==> src/rtl/text_render_hl.sv <==
// ============================================================================
// Module : text_render_hl
// Text-mode LCD pixel renderer: scans the raster, fetches glyph rows and
// drives RGB with a cursor-cell highlight (inverse, colour, blink-inverse).
// Rev    : 1.0  initial release
// ============================================================================
`default_nettype none

module text_render_hl #(
    parameter int          H_ACTIVE     = 480,
    parameter int          V_ACTIVE     = 272,
    parameter int          GLYPH_W      = 8,
    parameter int          GLYPH_H      = 16,
    parameter int          COLOR_W      = 8,
    parameter int          MEM_LAT      = 2,
    parameter int          BLINK_FRAMES = 30,
    parameter logic [23:0] HL_COLOR     = 24'hFFFF00,
    localparam int         COLS         = H_ACTIVE / GLYPH_W,
    localparam int         ROWS         = V_ACTIVE / GLYPH_H,
    localparam int         XW           = $clog2(H_ACTIVE),
    localparam int         YW           = $clog2(V_ACTIVE),
    localparam int         CW           = $clog2(COLS),
    localparam int         RW           = $clog2(ROWS + 1),
    localparam int         GRW          = $clog2(GLYPH_H)
) (
    input  logic                 clk,
    input  logic                 rst,
    input  logic                 en,
    input  logic                 valid_region,
    input  logic                 v_blank,
    input  logic [CW-1:0]        cursor_x,
    input  logic [RW-1:0]        cursor_y,
    input  logic [1:0]           mode,
    input  logic [3*COLOR_W-1:0] fg_rgb,
    input  logic [3*COLOR_W-1:0] bg_rgb,
    output logic [CW+RW-1:0]     char_addr,
    output logic [GRW-1:0]       glyph_row,
    input  logic [GLYPH_W-1:0]   glyph_bits,
    output logic [COLOR_W-1:0]   value_red,
    output logic [COLOR_W-1:0]   value_green,
    output logic [COLOR_W-1:0]   value_blue,
    output logic                 pix_valid,
    output logic [XW-1:0]        x_pos,
    output logic [YW-1:0]        y_pos
);

    localparam int GWB  = $clog2(GLYPH_W);
    localparam int GHB  = $clog2(GLYPH_H);
    localparam int FCW  = $clog2(BLINK_FRAMES + 1);
    localparam int RGBW = 3 * COLOR_W;

    // Highlight colour channels live in the top COLOR_W bits of each byte.
    localparam logic [RGBW-1:0] HL_RGB = {HL_COLOR[23 -: COLOR_W],
                                          HL_COLOR[15 -: COLOR_W],
                                          HL_COLOR[7  -: COLOR_W]};

    typedef struct packed {
        logic            valid;
        logic            active;
        logic            hl;
        logic [1:0]      md;
        logic [GWB-1:0]  bidx;
        logic [RGBW-1:0] fg;
        logic [RGBW-1:0] bg;
    } side_t;

    logic [XW-1:0]     x_q, x_d;
    logic [YW-1:0]     y_q, y_d;
    logic              vb_q;
    logic [FCW-1:0]    fc_q, fc_d;
    logic              blink_q, blink_d;
    logic [CW+RW-1:0]  ca_q;
    logic [GRW-1:0]    gr_q;
    side_t             side_q [0:MEM_LAT];
    side_t             side_d;
    logic [RGBW-1:0]   rgb_q, rgb_d;
    logic              pv_q, pv_d;

    logic              vb_rise;
    logic [CW-1:0]     cell_col;
    logic [RW-1:0]     cell_row;
    logic              hit;
    side_t             last;
    logic              pbit;
    logic              col_hl;
    logic              qbit;

    always_comb begin
        vb_rise = v_blank & ~vb_q;
        x_d     = x_q;
        y_d     = y_q;
        fc_d    = fc_q;
        blink_d = blink_q;
        if (vb_rise) begin
            x_d = '0;
            y_d = '0;
            if (fc_q == FCW'(BLINK_FRAMES - 1)) begin
                fc_d    = '0;
                blink_d = ~blink_q;
            end else begin
                fc_d = fc_q + 1'b1;
            end
        end else if (valid_region) begin
            if (x_q == XW'(H_ACTIVE - 1)) begin
                x_d = '0;
                y_d = (y_q == YW'(V_ACTIVE - 1)) ? '0 : y_q + 1'b1;
            end else begin
                x_d = x_q + 1'b1;
            end
        end
    end

    // Stage 0 of the side pipeline: everything the colour stage needs is
    // captured alongside the address so in-flight pixels ignore later changes.
    always_comb begin
        cell_col      = CW'(x_q >> GWB);
        cell_row      = RW'(y_q >> GHB);
        hit           = (cell_col == cursor_x) && (cell_row == cursor_y);
        side_d        = '0;
        side_d.valid  = valid_region & en;
        side_d.active = valid_region;
        side_d.hl     = hit & ((mode == 2'd1) | (mode == 2'd2) |
                               ((mode == 2'd3) & blink_q));
        side_d.md     = mode;
        side_d.bidx   = x_q[GWB-1:0];
        side_d.fg     = fg_rgb;
        side_d.bg     = bg_rgb;
    end

    always_comb begin
        last   = side_q[MEM_LAT];
        pbit   = glyph_bits[GWB'(GLYPH_W - 1) - last.bidx];
        col_hl = last.hl & (last.md == 2'd2);
        qbit   = pbit ^ (last.hl & (last.md != 2'd2));
        rgb_d  = '0;
        pv_d   = last.active;
        if (last.valid) begin
            if (col_hl) begin
                rgb_d = pbit ? HL_RGB : last.bg;
            end else begin
                rgb_d = qbit ? last.fg : last.bg;
            end
        end
    end

    always_ff @(posedge clk) begin
        if (rst) begin
            x_q     <= '0;
            y_q     <= '0;
            vb_q    <= 1'b0;
            fc_q    <= '0;
            blink_q <= 1'b0;
            ca_q    <= '0;
            gr_q    <= '0;
            rgb_q   <= '0;
            pv_q    <= 1'b0;
            for (int i = 0; i <= MEM_LAT; i++) begin
                side_q[i] <= '0;
            end
        end else begin
            x_q       <= x_d;
            y_q       <= y_d;
            vb_q      <= v_blank;
            fc_q      <= fc_d;
            blink_q   <= blink_d;
            ca_q      <= {cell_row, cell_col};
            gr_q      <= y_q[GHB-1:0];
            rgb_q     <= rgb_d;
            pv_q      <= pv_d;
            side_q[0] <= side_d;
            for (int i = 1; i <= MEM_LAT; i++) begin
                side_q[i] <= side_q[i-1];
            end
        end
    end

    assign x_pos       = x_q;
    assign y_pos       = y_q;
    assign char_addr   = ca_q;
    assign glyph_row   = gr_q;
    assign value_red   = rgb_q[RGBW-1 -: COLOR_W];
    assign value_green = rgb_q[2*COLOR_W-1 -: COLOR_W];
    assign value_blue  = rgb_q[COLOR_W-1:0];
    assign pix_valid   = pv_q;

endmodule

`default_nettype wire
==> config.mk <==
export PLATFORM = ihp-sg13g2
export DESIGN_NAME = text_render_hl
export DESIGN_NICKNAME = d
export VERILOG_FILES = /design/src/rtl/text_render_hl.sv
export SDC_FILE = /design/constraint.sdc
export NUM_CORES = 1
export LEC_CHECK = 0
export ABC_AREA = 1
export BUFFER_PORTS_ARGS = -buffer_cell sg13g2_buf_2
export CORE_MARGIN = 18
export CORE_UTILIZATION = 49
export CTS_CLUSTER_SIZE = 5
export DETAILED_ROUTE_END_ITERATION = 8
export PLACE_DENSITY = 0.84
export SLEW_MARGIN = 20
export SYNTH_ARGS = -nofsm -noshare
export SYNTH_HDL_FRONTEND = slang
export SYNTH_SLANG_ARGS = --single-unit
==> constraint.sdc <==
create_clock -name clk -period 1.5 [get_ports clk]
set_clock_uncertainty 0.05 [all_clocks]
set_input_delay 0.225 -clock clk [delete_from_list [all_inputs] [get_ports clk]]
set_output_delay 0.225 -clock clk [all_outputs]
set_load 0.02 [all_outputs]
==> results of run 1 <==
what timing repair did:
item                                   CTS  global route
resized for setup                        0             2
setup endpoints to repair                0             6
setup buffers                            0             1
endpoints found under the hold margin    0             9
hold buffers                             0             9
where the power goes:
group          internal (mW)  switching [mW]
sequential              8.61          0.0327
combinational          0.188           0.224
clock                   5.05            2.04
total                   13.9            2.29
flip-flops by register name, indices dropped and copies added (netlist names):
signal / cells
vb_q: 1
glyph_row: 4
pix_valid: 1
fc_q: 5
y_pos: 9
side_q: 168
char_addr: 11
x_pos: 9
rgb_q: 24
blink_q: 1
worst reg2reg max path: stages, from the launching register on:
cell and delay (ns):
dfrbpq_1 0.22, inv_2 0.05, nand2b_1 0.08, nand2_1 0.06
nand3_1 0.10, nand2_1 0.11, nand2_2 0.08, nand2_2 0.08
nand2_2 0.14, buf_2 0.15, nor2_1 0.10, nor2_1 0.05
routing by layer:
layer / share of wire / wire length (µm) / track usage
Metal2: 0.58 / 15400 / 0.217
Metal4: 0.035 / 921 / 0.000486
Metal5: 0 / 0 / 0
Metal3: 0.39 / 10400 / 0.109
worst max path at each step:
| stage | start | endpoint | cells past startpoint |
|---|---|---|---|
| floorplan | y_pos[1] | y_pos[8] | 9 |
| global placement | x_pos[0] | y_pos[2] | 9 |
| detailed placement | glyph_bits[3] | rgb_q[9] | 11 |
| CTS | x_pos[0] | y_pos[2] | 9 |
| global route | x_pos[0] | y_pos[5] | 8 |
| finish | side_q[0][162] | rgb_q[8] | 11 |
synth_stat cells:
cell / number / area [µm²]
a21o_1: 1 / 12.7
a21oi_1: 9 / 81.6
a22oi_1: 2 / 21.7
and2_1: 1 / 9.07
and4_1: 1 / 14.5
buf_1: 25 / 181
buf_2: 3 / 27.2
buf_4: 3 / 43.5
dfrbpq_1: 233 / 11400
inv_1: 43 / 234
inv_2: 1 / 7.26
nand2_1: 25 / 181
nand2_2: 5 / 54.4
nand2b_1: 7 / 63.5
nand3_1: 14 / 127
nand3b_1: 1 / 12.7
nand4_1: 3 / 32.7
nor2_1: 92 / 668
nor2_2: 5 / 54.4
nor2b_1: 175 / 1590
nor3_1: 21 / 191
nor3_2: 1 / 16.3
nor4_1: 1 / 10.9
nor4_2: 1 / 21.8
o21ai_1: 29 / 263
tiehi: 1 / 7.26
xnor2_1: 5 / 72.6
xor2_1: 3 / 43.5
final cells by class:
class | instances | area (µm²) | area share
Inverter | 44 | 241 | 0.0115
Clock inverter | 1 | 7.26 | 0.000346
Sequential cell | 233 | 11400 | 0.544
Clock buffer | 57 | 2390 | 0.114
Tie cell | 233 | 1690 | 0.0806
Timing Repair Buffer | 186 | 1690 | 0.0807
Multi-Input combinational cell | 402 | 3540 | 0.169
through the flow:
stage | area [µm²] | cells | util | hold slack (ns)
after floorplan | 17100 | 943 | - | 0.196
after global placement | 18400 | 1088 | 0.598 | 0.198
after detailed placement | 18400 | 1088 | 0.598 | 0.198
after CTS | 20800 | 1146 | 0.676 | 0.00186
after global routing | 21000 | 1156 | 0.681 | 0.00130
final | 21000 | 1156 | 0.681 | 0.0248
logic make-up after synthesis:
kind of cell | after synthesis | share of synthesized area
compound gates | 41 | 0.0245
xor+xnor | 8 | 0.00751
buf+inv | 75 | 0.0319
flops | 233 | 0.739
other cells | 1 | 0.000470
simple gates | 353 | 0.197
==> flow_summary.json, run 1 <==
{
  "status": "complete, no violations",
  "ant_nets": 0,
  "critPathMaxStageDelay_ns": 0.22,
  "hold_class": "in2reg",
  "vias_per_cell": 4.93,
  "insertion_delay_ns": 0.31,
  "tritoncts.num_buffers": 56,
  "drc": 0,
  "postSynthAreaPerCell_um2": 21.7,
  "critical_path_class": "reg2reg",
  "netlist_instances": 711,
  "cts_max_path_buffers": 3,
  "groute.usage.overall": 0.0784,
  "fillers": 1274,
  "ys_ff_latch": 233,
  "grt_antenna_before_repair": 0,
  "drt_iter0_drc": 307,
  "grt_max_degree": 9,
  "worst_slack_ns": 0.120,
  "rows": 46,
  "drtPass1Iterations": 4,
  "wl_mm": 26.7,
  "end_kind": "register",
  "power.total_mw": 16.1,
  "io_pins": 132,
  "worstHoldStart": "en",
  "r2r_cells": 11,
  "r2r-start": "side_q[0][162]",
  "ys_warn_count": 2,
  "whs_endpoint": "side_q[0][55]",
  "tapCellCount": 0,
  "die_w_um": 214,
  "n_antenna_cell": 0,
  "ys_types": 28,
  "grt_pass1_wl_mm": 40.8,
  "relSlewSlack": 0.915,
  "initial_core_util": 0.502,
  "worstPathRequired_ns": 1.64,
  "drv_fanout": 0,
  "clk_pin_slew_ns": 0.02,
  "post-route-min-period_ns": 1.38,
  "r2r_slack_ns": 0.12,
  "hold_depth": 2,
  "p_leak_nw": 788,
  "grt_pass1_vias": 5871,
  "crit_top_cell": "nand2_2",
  "die-area_um2": 45600,
  "crit_arrival_ns": 1.52,
  "synth_area_um2": 15500,
  "drive_gt1_frac": 0.179,
  "clock_sinks": 233,
  "routedWlPerCell_um": 23.1,
  "area_delta_synth_final_pct": 35.7,
  "crit_family": "simple AND/OR/NAND/NOR gates",
  "grt_overflow": 0,
  "cp_slowest_cell": "dfrbpq_1",
  "num_vias": 5696,
  "tns_ns": 0,
  "cp-start-kind": "register",
  "peakVddDrop_mv": 6.49,
  "place_congestion": 0.577,
  "setup_viol": 0,
  "core-area_um2": 30800,
  "ys_seq_area_frac": 0.739,
  "worst_pin_slew_ns": 0.213,
  "rr_endpoint": "rgb_q[8]",
  "min_period_over_period": 0.920,
  "portBuffers": 131,
  "ctsHtreeMaxLevel": 3,
  "cp.buffers_inverters": 2,
  "rsz0062_at_grt": "no",
  "most-common-layout-cells": "233 x dfrbpq_1, 233 x tiehi, 175 x nor2b_1, 135 x buf_2, 92 x nor2_1",
  "place_hpwl_mm": 18.2,
  "cap_violations": 0,
  "finalHoldViolations": 0,
  "fmax_mhz": 725,
  "crit_fanout": 8,
  "slew_viol_final": 0,
  "cts_tree": "done",
  "cts-root-buf": "buf_8",
  "cp_cell_sequence": "inv_2, nand2b_1, nand2_1, nand3_1, nand2_1, nand2_2, nand2_2, nand2_2, buf_2, nor2_1, nor2_1",
  "final_nets": 1230,
  "pre_cts_slack_ns": 0.0940,
  "power.density_nw_per_um2": 770,
  "die_h_um": 214
}
Note: power is estimated with default switching activity, not from simulation.
==> inputs of run 2 (changes only) <==
--- a/config.mk
+++ b/config.mk
@@ -7,11 +7,12 @@
 export LEC_CHECK = 0
 export ABC_AREA = 1
 export BUFFER_PORTS_ARGS = -buffer_cell sg13g2_buf_2
-export CORE_MARGIN = 18
-export CORE_UTILIZATION = 49
+export CORE_MARGIN = 20
+export CORE_UTILIZATION = 55
 export CTS_CLUSTER_SIZE = 5
 export DETAILED_ROUTE_END_ITERATION = 8
-export PLACE_DENSITY = 0.84
+export GPL_ROUTABILITY_DRIVEN = 0
+export PLACE_DENSITY = 0.92
 export SLEW_MARGIN = 20
 export SYNTH_ARGS = -nofsm -noshare
 export SYNTH_HDL_FRONTEND = slang
==> run 2 against run 1 <==
Design area up 1.7%. Sequential cell count unchanged. Hold slack worse by 0.0011 ns. Sequential power about the same. Largest cell class unchanged. Count of clock-buffer cells in the layout unchanged. Core utilization up 10 points. Die area down 5.5%. Via count up 2.5%.
==> flow_summary.json, run 2 (same netlist as run 1, synthesis figures left out) <==
{
  "drtPass1Iterations": 5,
  "grt_pass1_vias": 5856,
  "portBuffers": 131,
  "cts-root-buf": "buf_8",
  "tns_ns": 0,
  "status": "complete, no violations",
  "grt_overflow": 0,
  "grt_antenna_before_repair": 0,
  "worst_slack_ns": 0.107,
  "insertion_delay_ns": 0.31,
  "ant_nets": 0,
  "num_vias": 5839,
  "drt_iter0_drc": 353,
  "worstPathRequired_ns": 1.62,
  "final_nets": 1252,
  "wl_mm": 28.0,
  "routedWlPerCell_um": 23.8,
  "worst_pin_slew_ns": 0.223,
  "io_pins": 132,
  "tritoncts.num_buffers": 56,
  "cts_max_path_buffers": 3,
  "vias_per_cell": 4.96,
  "top_layer_used": "Metal4",
  "die_h_um": 208,
  "rsz0062_at_grt": "no",
  "wl_metal2_mm": 16.4,
  "peakVddDrop_mv": 7.11,
  "ctsHtreeMaxLevel": 3,
  "area_delta_synth_final_pct": 38.0,
  "end_kind": "register",
  "grt_max_degree": 9,
  "drive_gt1_frac": 0.174,
  "drv_fanout": 0,
  "largest_reg_flops": 168,
  "rows": 43,
  "p_leak_nw": 555,
  "groute.usage.overall": 0.0843,
  "max_flop_register": "side_q",
  "wl_metal4_mm": 1.50,
  "power.density_nw_per_um2": 759,
  "final_util": 0.785,
  "cp-start-kind": "register",
  "clock_sinks": 233,
  "slew_viol_final": 0,
  "pre_cts_slack_ns": 0.133,
  "die_w_um": 208,
  "place_hpwl_mm": 18.4,
  "cap_violations": 0,
  "drc": 0,
  "cts_tree": "done",
  "hold_class": "in2reg",
  "grt_pass1_wl_mm": 40.9,
  "fmax_mhz": 718,
  "most-common-layout-cells": "233 x dfrbpq_1, 233 x tiehi, 175 x nor2b_1, 133 x buf_2, 92 x nor2_1",
  "critical_path_class": "reg2reg",
  "post-route-min-period_ns": 1.39,
  "core-area_um2": 27200,
  "min_period_over_period": 0.929,
  "wl_metal3_mm": 10.1,
  "crit_arrival_ns": 1.52,
  "n_antenna_cell": 0,
  "die-area_um2": 43100,
  "setup_viol": 0,
  "finalHoldViolations": 0,
  "crit_fanout": 7,
  "initial_core_util": 0.569,
  "tapCellCount": 0,
  "clk_pin_slew_ns": 0.02,
  "relSlewSlack": 0.911
}
[run 2: cell types whose count changed in the layout (fill, tap and decap cells not counted)]
cell / before / now
dlygate4sd3_1: 9 / 31
buf_2: 135 / 133
buf_1: 41 / 43
buf_8: 10 / 9
buf_4: 0 / 1
[run 2: path summary, 6_finish.rpt]
path                                     from              to  slack [ns]  depth (start not counted)
worst max-delay path                 x_pos[2]        y_pos[2]        0.11                         10
worst min-delay path                bg_rgb[4]    side_q[0][4]        0.02                          2
worst max register to register       x_pos[2]        y_pos[2]        0.11                         10
worst min register to register  side_q[0][93]  side_q[0][149]        0.20                          1
[run 2: where the power goes]
part           internal [mW]  switching [mW]
Sequential              8.61          0.0295
Combinational          0.215           0.238
Clock                   5.05            2.04
[run 2: worst max-delay path: stages (launching register included)]
cell and delay, ns:
dfrbpq_1 0.21, nand3_1 0.12, buf_4 0.11, nor2_2 0.06, nand2_2 0.09, nor2_2 0.08, nand3_1 0.10, buf_2 0.14
nor2_1 0.10, nand2_1 0.08, a21oi_1 0.11
[run 2: stage by stage]
step	cells	total power, mW	hold WS [ns]	cell area, µm²
floorplan	943	8.94	0.196	17100
global placement	1087	9.04	0.197	18400
detailed placement	1087	9.06	0.198	18400
CTS	1147	16.2	0.00168	20800
global route	1178	16.5	0.00381	21300
finish	1178	16.2	0.0237	21300
[run 2: layout make-up]
cell class | instances | area, µm²
repair buffers | 208 | 2040
tie cells | 233 | 1690
fillers | 936 | 5830
clock buffers | 57 | 2390
clock inverters | 1 | 7.26
inverters | 44 | 241
flip-flops and latches | 233 | 11400
multi-input cells | 402 | 3540
[run 2: repair_timing]
action / in CTS / in global routing
hold buffers: 2 / 29
endpoints found under the setup margin: 0 / 2
gates resized for setup: 0 / 1
setup buffers: 0 / 2
hold endpoints to repair: 2 / 29
[run 2: per-layer routing]
metal,GRT usage,vias up
Metal4,0.00677,0
Metal2,0.236,2524
Metal3,0.110,194
Metal1,-,3121
Metal5,0,-
==> inputs of run 3 (changes only) <==
--- a/config.mk
+++ b/config.mk
@@ -12,7 +12,8 @@
 export CTS_CLUSTER_SIZE = 5
 export DETAILED_ROUTE_END_ITERATION = 8
 export GPL_ROUTABILITY_DRIVEN = 0
-export PLACE_DENSITY = 0.92
+export GPL_TIMING_DRIVEN = 1
+export PLACE_DENSITY = 0.82
 export SLEW_MARGIN = 20
 export SYNTH_ARGS = -nofsm -noshare
 export SYNTH_HDL_FRONTEND = slang
==> run 3 against run 2 <==
Via count down 3.8%. Routed wire length down 6.1%. Cell count down 0.42%. Highest routed layer unchanged. Critical endpoint is now y_pos[8]. Register-to-register slack better by 0.02 ns. Sequential share of layout area up 0.077 points. Die area unchanged. Non-clock buffer count down 5. Sequential power about the same. Worst setup slack better by 0.024 ns. Design area down 0.14%. First-iteration DRC count down 16%. Power up 0.21%. Critical path type unchanged.
==> flow_summary.json, run 3 (same netlist as run 1, synthesis figures left out) <==
{
  "rsz0062_at_grt": "yes",
  "swShare": 0.144,
  "largest_reg_flops": 168,
  "status": "complete, no violations",
  "postPlaceCellArea_um2": 18400,
  "rows": 43,
  "seq_power_share": 0.533,
  "finalHoldViolations": 0,
  "cp_cell_sequence": "nand3_1, nor2_2, nand2_2, nor2_2, nand3_1, buf_1, o21ai_1, nand2_1, nor2b_1",
  "crit_fanout": 8,
  "num_vias": 5617,
  "power.total_mw": 16.2,
  "p_leak_nw": 554,
  "p_int_mw": 13.9,
  "drtPass1Iterations": 6,
  "p_clk_frac": 0.440,
  "die_w_um": 208,
  "final_util": 0.784,
  "vias_per_cell": 4.79,
  "cp_slowest_cell": "dfrbpq_1",
  "fmax_mhz": 731,
  "core-area_um2": 27200,
  "tritoncts.num_buffers": 56,
  "dp_cells": 1084,
  "pre_cts_slack_ns": 0.118,
  "cap_violations": 0,
  "peakVddDrop_mv": 11.6,
  "ctsHtreeMaxLevel": 3,
  "clk_pin_slew_ns": 0.02,
  "setup_viol": 0,
  "drc": 0,
  "grt_overflow": 0,
  "final_nets": 1247,
  "slew_viol_final": 0,
  "relSlewSlack": 0.916,
  "area_delta_synth_final_pct": 37.8,
  "die_h_um": 208,
  "initial_core_util": 0.569,
  "cts-root-buf": "buf_8",
  "cp.buffers_inverters": 1,
  "pwr-share-comb": 0.028,
  "stdcell_count": 1173,
  "startpoint": "x_pos[0]",
  "tapCellCount": 0,
  "hold_class": "in2reg",
  "wl_mm": 26.3,
  "grt_pass1_wl_mm": 38.8,
  "rr_endpoint": "y_pos[8]",
  "n_antenna_cell": 0,
  "r2r_slack_ns": 0.13,
  "portBuffers": 131,
  "switching_power_mw": 2.34,
  "drive_gt1_frac": 0.175,
  "drt_iter0_drc": 295,
  "clock_sinks": 233,
  "grt_pass1_vias": 5713,
  "power.density_nw_per_um2": 762,
  "drv_fanout": 0,
  "r2r_cells": 9,
  "endpoint": "y_pos[8]",
  "critPathMaxStageDelay_ns": 0.22,
  "worst_slack_ns": 0.131,
  "r2r-start": "x_pos[0]",
  "cp-start-kind": "register",
  "worst_pin_slew_ns": 0.211,
  "die-area_um2": 43100,
  "ant_nets": 0,
  "place_hpwl_mm": 18.2,
  "grt_antenna_before_repair": 0,
  "io_pins": 132,
  "cts_tree": "done",
  "crit_arrival_ns": 1.51,
  "critical_path_class": "reg2reg",
  "fillers": 948,
  "most-common-layout-cells": "233 x dfrbpq_1, 233 x tiehi, 175 x nor2b_1, 132 x buf_2, 92 x nor2_1",
  "fin_area_um2": 21300,
  "crit_family": "simple AND/OR/NAND/NOR gates",
  "post-route-min-period_ns": 1.37,
  "min_period_over_period": 0.912,
  "grt_max_degree": 9,
  "max_flop_register": "side_q",
  "insertion_delay_ns": 0.31,
  "cts_max_path_buffers": 3,
  "crit_cells": 9,
  "end_kind": "register",
  "routedWlPerCell_um": 22.4,
  "groute.usage.overall": 0.0798,
  "worstPathRequired_ns": 1.64
}
## run 3: cell count changes in the layout (fill, tap and decap cells not counted), sizes merged
cell | previous run | this run
buf | 234 | 230
dlygate4sd3 | 31 | 30
## run 3: worst reg2reg max path, stage delays in order (launching register included)
cell and delay (ns):
dfrbpq_1 0.22, nand3_1 0.16, nor2_2 0.09, nand2_2 0.09, nor2_2 0.10, nand3_1 0.09
buf_1 0.15, o21ai_1 0.15, nand2_1 0.07, nor2b_1 0.08
## run 3: power groups by stage
stage	clock network [mW]	registers [mW]	logic (mW)
2_1_floorplan	0	8.69	0.250
3_3_place_gp	0	8.69	0.361
3_5_place_dp	0	8.70	0.371
4_1_cts	7.17	8.64	0.382
5_1_grt	7.43	8.65	0.497
6_report	7.14	8.64	0.447
## run 3: worst min-delay path by stage
| stage | from | to | slack [ns] | depth (start not counted) |
|---|---|---|---|---|
| floorplan | side_q[0][166] | pix_valid | 0.20 | 1 |
| global placement | side_q[0][71] | side_q[0][127] | 0.20 | 1 |
| detailed placement | side_q[0][34] | side_q[0][90] | 0.20 | 1 |
| CTS | bg_rgb[2] | side_q[0][2] | 0.0003 | 2 |
| global route | fg_rgb[11] | side_q[0][35] | -0.004 | 2 |
| finish | fg_rgb[11] | side_q[0][35] | 0.02 | 2 |
## run 3: timing repair
item / CTS / global route
hold buffers: 3 / 27
hold endpoints to repair: 3 / 27
gates resized for setup: 0 / 1
endpoints found under the setup margin: 0 / 5
setup buffers: 0 / 1
## run 3: layout make-up
type | count | area, µm² | share of cell area
clock buffer | 57 | 2390 | 0.112
clock inverter | 1 | 7.26 | 0.000341
inverter | 44 | 241 | 0.0113
multi-input combinational | 402 | 3540 | 0.166
sequential | 233 | 11400 | 0.536
tie | 233 | 1690 | 0.0794
timing repair buffer | 203 | 2010 | 0.0943
## run 3: stage by stage
stage	hold slack [ns]	setup TNS (ns)
floorplan	0.196	0
global placement	0.197	0
detailed placement	0.198	0
CTS	0.000322	0
global route	-0.00432	-0.00663
finish	0.0206	0
## run 3: per-layer routing
metal	global-route usage	vias to the layer above	routed length, µm
Metal5	0	-	0
Metal1	-	3103	-
Metal4	0.00167	0	580
Metal2	0.213	2419	15300
Metal3	0.116	95	10400
